===== src/rtl/seg_display_scanner_if.sv =====
// rtl/seg_display_scanner_if.sv - digit data in, multiplexed segment/anode drive out
interface seg_display_scanner_if;
   logic [6:0] display0;
   logic [6:0] display1;
   logic [6:0] display2;
   logic [6:0] display3;
   logic [6:0] display4;
   logic [6:0] display5;
   logic       blank;
   logic [5:0] digit_en;
   logic [6:0] seg;
   logic [5:0] an;
   logic       frame_tick;

   // Source of digit patterns and controls, consumer of the panel drive
   modport master (
      output display0, display1, display2, display3, display4, display5,
      output blank, digit_en,
      input  seg, an, frame_tick
   );

   // The scanner itself
   modport slave (
      input  display0, display1, display2, display3, display4, display5,
      input  blank, digit_en,
      output seg, an, frame_tick
   );
endinterface


===== src/rtl/seg_display_scanner.sv =====
// rtl/seg_display_scanner.sv - six-digit seven-segment multiplex scanner with frame-latched shadows
module seg_display_scanner #(
   parameter int DIV            = 50000,
   parameter bit SEG_ACTIVE_LOW = 1'b1
) (
   input logic                  clk,
   input logic                  rst_n,
   seg_display_scanner_if.slave bus
);

   localparam int             LP_PW        = (DIV > 1) ? $clog2(DIV) : 1;
   localparam logic [LP_PW-1:0] LP_PRESC_LAST = LP_PW'(DIV - 1);
   localparam logic [6:0]     LP_SEG_OFF   = SEG_ACTIVE_LOW ? 7'h7F : 7'h00;
   localparam logic [5:0]     LP_AN_NONE   = 6'b111111;

   logic [LP_PW-1:0] r_presc;
   logic [2:0]       r_idx;
   logic [6:0]       r_shadow [0:5];
   logic [6:0]       r_seg;
   logic [5:0]       r_an;
   logic             r_frame_tick;

   logic             w_slot_end;
   logic             w_frame_end;
   logic             w_dark;
   logic [6:0]       w_lit;
   logic [6:0]       w_seg_nxt;
   logic [5:0]       w_an_nxt;

   assign w_slot_end  = (r_presc == LP_PRESC_LAST);
   assign w_frame_end = w_slot_end && (r_idx == 3'd5);

   // Drive for the digit the index currently points at; blank/digit_en only gate the outputs
   always_comb begin
      w_dark    = bus.blank | ~bus.digit_en[r_idx];
      w_lit     = r_shadow[r_idx];
      w_seg_nxt = LP_SEG_OFF;
      w_an_nxt  = LP_AN_NONE;
      if (!w_dark) begin
         w_seg_nxt = SEG_ACTIVE_LOW ? ~w_lit : w_lit;
         w_an_nxt  = ~(6'b000001 << r_idx);
      end
   end

   // Slot prescaler and digit index; free-running so blanking never disturbs the cadence
   always_ff @(posedge clk or negedge rst_n) begin
      if (!rst_n) begin
         r_presc <= '0;
         r_idx   <= 3'd0;
      end else begin
         r_presc <= w_slot_end ? '0 : r_presc + 1'b1;
         if (w_slot_end) begin
            r_idx <= (r_idx == 3'd5) ? 3'd0 : r_idx + 3'd1;
         end
      end
   end

   // Shadow copies of the digit patterns, refreshed only at frame boundaries so a frame is never torn
   always_ff @(posedge clk or negedge rst_n) begin
      if (!rst_n) begin
         for (int k = 0; k < 6; k++) begin
            r_shadow[k] <= 7'h00;
         end
      end else if (w_frame_end) begin
         r_shadow[0] <= bus.display0;
         r_shadow[1] <= bus.display1;
         r_shadow[2] <= bus.display2;
         r_shadow[3] <= bus.display3;
         r_shadow[4] <= bus.display4;
         r_shadow[5] <= bus.display5;
      end
   end

   // Registered panel drive and frame pulse; outputs trail the index by one cycle
   always_ff @(posedge clk or negedge rst_n) begin
      if (!rst_n) begin
         r_seg        <= LP_SEG_OFF;
         r_an         <= LP_AN_NONE;
         r_frame_tick <= 1'b0;
      end else begin
         r_seg        <= w_seg_nxt;
         r_an         <= w_an_nxt;
         r_frame_tick <= w_frame_end;
      end
   end

   assign bus.seg        = r_seg;
   assign bus.an         = r_an;
   assign bus.frame_tick = r_frame_tick;

endmodule


===== src/flat_wrapper.sv =====
// flat-port wrapper written by rule: the top's interface ports become plain ports
module seg_display_scanner_flat 
#(
   parameter int DIV            = 50000,
   parameter bit SEG_ACTIVE_LOW = 1'b1
)
  (clk, rst_n, bus_display0, bus_display1, bus_display2, bus_display3, bus_display4, bus_display5, bus_blank, bus_digit_en, bus_seg, bus_an, bus_frame_tick);
  seg_display_scanner_if bus_i ();
  input logic clk;
  input logic rst_n;
  input wire logic [$bits(bus_i.display0)-1:0] bus_display0;
  input wire logic [$bits(bus_i.display1)-1:0] bus_display1;
  input wire logic [$bits(bus_i.display2)-1:0] bus_display2;
  input wire logic [$bits(bus_i.display3)-1:0] bus_display3;
  input wire logic [$bits(bus_i.display4)-1:0] bus_display4;
  input wire logic [$bits(bus_i.display5)-1:0] bus_display5;
  input wire logic [$bits(bus_i.blank)-1:0] bus_blank;
  input wire logic [$bits(bus_i.digit_en)-1:0] bus_digit_en;
  output wire logic [$bits(bus_i.seg)-1:0] bus_seg;
  output wire logic [$bits(bus_i.an)-1:0] bus_an;
  output wire logic [$bits(bus_i.frame_tick)-1:0] bus_frame_tick;
  assign bus_i.display0 = bus_display0;
  assign bus_i.display1 = bus_display1;
  assign bus_i.display2 = bus_display2;
  assign bus_i.display3 = bus_display3;
  assign bus_i.display4 = bus_display4;
  assign bus_i.display5 = bus_display5;
  assign bus_i.blank = bus_blank;
  assign bus_i.digit_en = bus_digit_en;
  assign bus_seg = bus_i.seg;
  assign bus_an = bus_i.an;
  assign bus_frame_tick = bus_i.frame_tick;
  seg_display_scanner #(.DIV(DIV), .SEG_ACTIVE_LOW(SEG_ACTIVE_LOW)) u_core (.clk(clk), .rst_n(rst_n), .bus(bus_i));
endmodule

===== config.mk =====
export PLATFORM = asap7
export DESIGN_NAME = seg_display_scanner_flat
export DESIGN_NICKNAME = d
export VERILOG_FILES = /design/src/rtl/seg_display_scanner_if.sv /design/src/rtl/seg_display_scanner.sv /design/src/flat_wrapper.sv
export SDC_FILE = /design/constraint.sdc
export NUM_CORES = 1
export LEC_CHECK = 0
export ABC_AREA = 0
export BUFFER_PORTS_ARGS = -buffer_cell BUFx4_ASAP7_75t_R
export CAP_MARGIN = 0
export CORE_MARGIN = 1.5
export CORE_UTILIZATION = 40
export CORNER = TC
export DETAILED_ROUTE_END_ITERATION = 12
export GPL_ROUTABILITY_DRIVEN = 0
export PLACE_DENSITY = 0.66
export RECOVER_POWER = 25
export SYNTH_ARGS = -nofsm -noshare
export SYNTH_HDL_FRONTEND = slang
export SYNTH_SLANG_ARGS = --single-unit

===== constraint.sdc =====
# times in ps, capacitances in fF
create_clock -name clk -period 770 [get_ports clk]
set_input_delay 154 -clock clk [delete_from_list [all_inputs] [get_ports clk]]
set_output_delay 154 -clock clk [all_outputs]
set_load 10 [all_outputs]

==> flow_summary.json, run 1 <==
{
  "rsz0062_at_grt": "no",
  "wl_per_cell_um": 1.87,
  "hold_path_class": "flip-flop to flip-flop",
  "max_slew_margin": -0.110,
  "synth_top_area_share": 0.495,
  "layout_worst_path_cycle_share": 0.558,
  "start_kind": "flip-flop",
  "detail-route-antenna-nets": 0,
  "dr.pass1.iters": 4,
  "cts-resized-gates": 0,
  "cts_buffer_depth": 2,
  "gr-total-overflow": 0,
  "yosys.area_share.xor_xnor": 0.0251,
  "cts_root_buf": "BUFx4",
  "multi_input_area_sq_um": 22.9,
  "grt_pass1_wl_mm": 1.83,
  "dp_hpwl_um": 805,
  "dr_wl_m4_um": 98,
  "vias_per_cell": 6.49,
  "synthDistinctLibCells": 26,
  "synth_compound_area_frac": 0.175,
  "fin_setup_tns_ps": 0,
  "outcome": "finished, violations left",
  "holdPathEnd": "u_core.r_presc[0]",
  "port_buffers": 64,
  "synthesis.instances": 400,
  "die-height_um": 15.0,
  "final-seq-area_sq_um": 28.4,
  "antenna_cells": 0,
  "use_m3": 0.113,
  "r2r_end": "u_core.r_shadow[19]",
  "cts_hold_buf": 0,
  "critPathKind": "flip-flop to flip-flop",
  "postLayoutCellArea_sq_um": 69.3,
  "fin_util": 0.500,
  "ioPinCount": 65,
  "layout_min_cycle_time_ps": 430,
  "most-common-layout-cells": "75 x DFFASRHQNx1, 75 x TIEHIx1, 72 x BUFx4",
  "grtUsageTotal": 0.0632,
  "crit_path_end_kind": "flip-flop",
  "ff2ff_setup_slack_ps": 340,
  "clock_latency_ps": 64,
  "finalHoldWorstSlack_ps": 64.0,
  "drt-total-wl_mm": 1.14,
  "die_w_um": 15.0,
  "grt_max_degree": 76,
  "cp.required_ps": 816,
  "worst_pin_slew_ps": 355,
  "finalPower_mw": 0.176,
  "skew_ps": 3.97,
  "synthTopCellsByArea": "DFFASRHQNx1 49%, OR4x1 8.9%, OA21x2 7.5%",
  "setup_viol": 0,
  "fill_cells": 721,
  "synth_comb_area_leader": "simple AND/OR/NAND/NOR gates",
  "violations": "slew limit",
  "cp.arrival_ps": 475,
  "fin_cells": 611,
  "r2r-start": "u_core.r_presc[0]",
  "synth_seq_cells": 75,
  "synth_flop_cell": "DFFASRHQNx1",
  "max_freq_mhz": 2330,
  "hold_depth": 0,
  "yosys_warnings": 1,
  "drive_gt1_frac": 0.303,
  "netlist_area_sq_um": 57.5,
  "htreeDepth": 3,
  "final.setup.worst_slack_ps": 340,
  "path_clk_slew_ps": 22,
  "use_m2": 0.147,
  "use_m4": 0.0242,
  "drc": 0,
  "cts_setup_buffers": 0,
  "drt_iter0_drc": 92,
  "worst-r2r-cell-count": 5,
  "synth_area_leader_cell": "DFFASRHQNx1",
  "avgSynthCellArea_sq_um": 0.144,
  "crit_fanout": 46,
  "report.final.slew_viol_count": 76,
  "vdd_ir_drop_max_mv": 1.03,
  "vias": 3968,
  "design.die.area_sq_um": 225,
  "leakagePower_nw": 55.2,
  "place_inst": 595,
  "grt.busiest_layer": "M2",
  "cts_made_buffers": 9,
  "synthSimpleGateAreaFrac": 0.198,
  "placed_cell_area_sq_um": 67.1,
  "core_area_sq_um": 139,
  "cts_tree": "built",
  "async_flop_share": 1.00,
  "syn_to_final_growth_pct": 20.5,
  "synth-adder-area-share": 0,
  "final-hold-violation-count": 0,
  "wl_m2_um": 464,
  "hp-start": "u_core.r_presc[0]",
  "ys_seq_area_frac": 0.495,
  "wl_m3_um": 528,
  "dp_slack_ps": 348,
  "fp-row-count": 43,
  "start_util": 0.415,
  "powerDensity_mw_per_mm2": 2530,
  "cts.sink_count": 75,
  "grt_pass1_vias": 3670,
  "layout.nets": 571,
  "cap_violations": 0
}
-- metal layers --
metal,part of all wire,vias to the layer above
M1,-,1516
M2,0.41,2188
M3,0.46,220
M4,0.086,44
M5,0.044,0
M6,0,0
M7,0,-
-- Yosys cell counts, types with 2 or more instances --
| master | n |
|---|---|
| DFFASRHQNx1 | 75 |
| INVx1 | 71 |
| OR4x1 | 50 |
| OA21x2 | 42 |
| NAND2x1 | 24 |
| BUFx2 | 22 |
| OA211x2 | 15 |
| AO21x1 | 14 |
| OAI21x1 | 14 |
| OR3x1 | 12 |
| AND3x1 | 8 |
| NOR2x1 | 8 |
| AND2x2 | 7 |
| AO22x1 | 7 |
| BUFx6f | 7 |
| XNOR2x2 | 7 |
| OR5x1 | 5 |
| BUFx3 | 3 |
| XOR2x2 | 2 |
-- cell type report --
type,instances,share of cell area
flip-flops and latches,75,0.410
multi-input cells,220,0.331
repair buffers,68,0.0989
tie cells,75,0.0474
inverters,71,0.0448
well taps,86,0.0362
clock buffers,15,0.0305
clock inverters,1,0.00105
-- registers in the layout (all words and copies together) (netlist names) --
register               cells
u_core.bus.frame_tick      1
u_core.r_shadow           42
u_core.r_idx               3
u_core.bus.an              6
u_core.bus.seg             7
u_core.r_presc            16
-- kinds of logic after synthesis --
family,Yosys count
and+or+nand+nor,117
buffers and inverters,104
AOI/OAI and AO/OA,94
DFF,75
xor gates and xnor gates,9
other,1
-- worst max-delay path by stage --
stage               slack [ps]  cells after the start                  end               from
global placement           351                      5  u_core.r_shadow[18]  u_core.r_presc[0]
floorplan                  463                      7   u_core.r_shadow[0]  u_core.r_presc[0]
CTS                        345                      5  u_core.r_shadow[19]  u_core.r_presc[0]
global route               327                      5  u_core.r_shadow[19]  u_core.r_presc[0]
detailed placement         348                      5  u_core.r_shadow[24]  u_core.r_presc[0]
finish                     340                      5  u_core.r_shadow[19]  u_core.r_presc[0]
-- report_power, final --
group | total (mW) | switching (mW) | internal [mW]
sequential | 0.0695 | 0.0000215 | 0.0694
clock | 0.0926 | 0.0398 | 0.0528
combinational | 0.0135 | 0.00701 | 0.00643
-- worst max-delay path: stages, from the launching register on --
cell and delay (ps):
DFFASRHQNx1 79, OR4x1 71, OR5x1 54, BUFx3 52, NOR3x2 94, OA21x2 46
Note: power is estimated with default switching activity, not from simulation.
==> run 2, diff against run 1 <==
ABC_AREA = 1   (was 0)
clock period = 410 ps   (was 770 ps; I/O delays follow)
==> run 2 against run 1 <==
Effect of this change: the flow still finishes with violations (slew limit); global-route usage is 0.25 points lower; clock-buffer cell count is 2 lower; clock power is 61% higher; register-to-register slack worse by 260 ps; power is 100% higher; final area is 8.1% higher; clock skew is 0.090 ps lower; worst hold slack worse by 24 ps; sequential share of layout area is 3.1 points lower; first-iteration DRC count is 21% lower; critical endpoint is now u_core.r_shadow[12].
==> flow_summary.json, run 2 <==
{
  "outcome": "finished, violations left",
  "violations": "slew limit",
  "wl_m2_um": 466,
  "hold_path_class": "input pin to flip-flop",
  "leakagePower_nw": 61.3,
  "synthDistinctLibCells": 28,
  "cts_setup_buffers": 0,
  "fill_cells": 857,
  "most-common-layout-cells": "116 x INVx1, 95 x OAI21x1, 75 x DFFASRHQNx1, 75 x TIEHIx1, 72 x BUFx4",
  "critPathBufInv": 1,
  "wl_m3_um": 547,
  "core_area_sq_um": 151,
  "setup_viol": 0,
  "layout_min_cycle_time_ps": 329,
  "dp_slack_ps": 82.5,
  "max_freq_mhz": 3040,
  "r2r-start": "u_core.r_presc[0]",
  "rsz0062_at_grt": "no",
  "path_delay_family": "simple AND/OR/NAND/NOR gates",
  "fin_setup_tns_ps": 0,
  "powerDensity_mw_per_mm2": 4760,
  "place_inst": 657,
  "critPathKind": "flip-flop to flip-flop",
  "drt_iter0_drc": 73,
  "crit_fanout": 20,
  "ioPinCount": 65,
  "worst-r2r-cell-count": 7,
  "ff2ff_setup_slack_ps": 81,
  "layout_commonest_cell": "INVx1",
  "vias_per_cell": 5.92,
  "cts-resized-gates": 0,
  "vias": 3985,
  "grt_max_degree": 76,
  "cts.sink_count": 75,
  "die_w_um": 15.5,
  "avgSynthCellArea_sq_um": 0.142,
  "worstPathCellList": "NOR2x1, NAND2x2, NOR2x1, NAND2x2, BUFx6f, OAI21x1, OAI21x1",
  "cap_violations": 0,
  "start_util": 0.412,
  "yosys_warnings": 1,
  "gr-total-overflow": 0,
  "dp_hpwl_um": 872,
  "cts_made_buffers": 9,
  "hold_depth": 3,
  "cts_root_buf": "BUFx4",
  "synth_area_leader_cell": "DFFASRHQNx1",
  "grt_pass1_vias": 3764,
  "crit_path_end_kind": "flip-flop",
  "worst_pin_slew_ps": 374,
  "start_kind": "flip-flop",
  "r2r_end": "u_core.r_shadow[12]",
  "synth_top_area_share": 0.458,
  "fin_util": 0.496,
  "die-height_um": 15.5,
  "antenna_cells": 0,
  "dr_wl_m4_um": 78,
  "fin_cells": 673,
  "design.die.area_sq_um": 239,
  "dr.pass1.iters": 3,
  "ys_top_cells_by_count": "116 x INVx1, 95 x OAI21x1, 75 x DFFASRHQNx1",
  "detail-route-antenna-nets": 0,
  "vdd_ir_drop_max_mv": 1.66,
  "synthTopCellsByArea": "DFFASRHQNx1 46%, OAI21x1 18%, INVx1 8.2%",
  "cpMaxStageDelayCell": "DFFASRHQNx1",
  "layout_worst_path_cycle_share": 0.803,
  "ys_seq_area_frac": 0.458,
  "largest_reg_flops": 42,
  "clock_latency_ps": 64,
  "crit_path_max_incr_delay_ps": 71,
  "cts_tree": "built",
  "drc": 0,
  "cts_hold_buf": 0,
  "syn_to_final_growth_pct": 20.5,
  "synthesis.instances": 439,
  "finalPower_mw": 0.356,
  "layout.nets": 629,
  "synth_seq_cells": 75,
  "port_buffers": 64,
  "async_flop_share": 1.00,
  "drt-total-wl_mm": 1.15,
  "cp.arrival_ps": 373,
  "max_slew_margin": -0.170,
  "netlist_area_sq_um": 62.1,
  "htreeDepth": 3,
  "grt_pass1_wl_mm": 1.88,
  "yosysMostFrequentCell": "INVx1",
  "synth_flop_cell": "DFFASRHQNx1",
  "fp-row-count": 45,
  "path_clk_slew_ps": 24,
  "wl_per_cell_um": 1.70,
  "holdPathEnd": "u_core.r_shadow[14]",
  "cp.required_ps": 454,
  "skew_ps": 3.88,
  "grtUsageTotal": 0.0607,
  "report.final.slew_viol_count": 76,
  "startpoint": "u_core.r_presc[0]",
  "final.setup.worst_slack_ps": 80.7,
  "top_register": "u_core.r_shadow",
  "final-hold-violation-count": 0,
  "hp-start": "bus_display3[0]",
  "drive_gt1_frac": 0.199,
  "cts_buffer_depth": 2
}
run 2: cell type report:
type,count,area (sq um),area share
tap,90,2.62,0.0351
tie,75,3.28,0.0438
timing repair buffer,72,7.55,0.101
clock buffer,13,1.57,0.0210
sequential,75,28.4,0.380
clock inverter,3,0.219,0.00292
multi-input combinational,227,25.9,0.347
inverter,118,5.23,0.0699
run 2: worst max-delay path by stage:
stage,cells past startpoint,end
after floorplan,8,u_core.r_shadow[5]
after detailed placement,7,u_core.r_shadow[12]
after global routing,7,u_core.r_shadow[4]
after global placement,7,u_core.r_shadow[4]
final,7,u_core.r_shadow[12]
after CTS,7,u_core.r_shadow[12]
run 2: tightest hold or removal path, delay by kind of cell:
kind / cells / cell delay, ps
compound gates: 1 / 8
buf+inv: 2 / 31
run 2: kinds of logic (layout without fill, tap and decap cells):
group,Yosys count,in the layout,share of synthesized area
AOI/OAI and AO/OA,128,128,0.249
DFF,75,75,0.458
and+or+nand+nor,89,89,0.142
buffers and inverters,136,206,0.124
other,1,75,0.000704
xor gates and xnor gates,10,10,0.0258
run 2: through the flow:
stage / area (sq um) / hold slack [ps]
after detailed placement: 73.1 / 53.3
after global routing: 74.9 / 35.1
final: 74.9 / 40.1
after global placement: 73.1 / 52.2
after floorplan: 65.4 / 51.0
after CTS: 74.9 / 38.2
run 2: metal layers:
layer / vias up / part of all wire / GRT usage
M1: 1549 / - / -
M2: 2199 / 0.41 / 0.140
M3: 189 / 0.48 / 0.115
M4: 46 / 0.068 / 0.0180
M5: 2 / 0.045 / 0.0249
M6: 0 / 0 / 0
M7: - / 0 / 0
run 2: power by group:
part / switching (mW) / total [mW] / internal, mW / leakage [nW]
logic: 0.0215 / 0.0362 / 0.0147 / 44.7
registers: 0.000356 / 0.171 / 0.170 / 14.4
clock network: 0.0760 / 0.149 / 0.0731 / 2.23
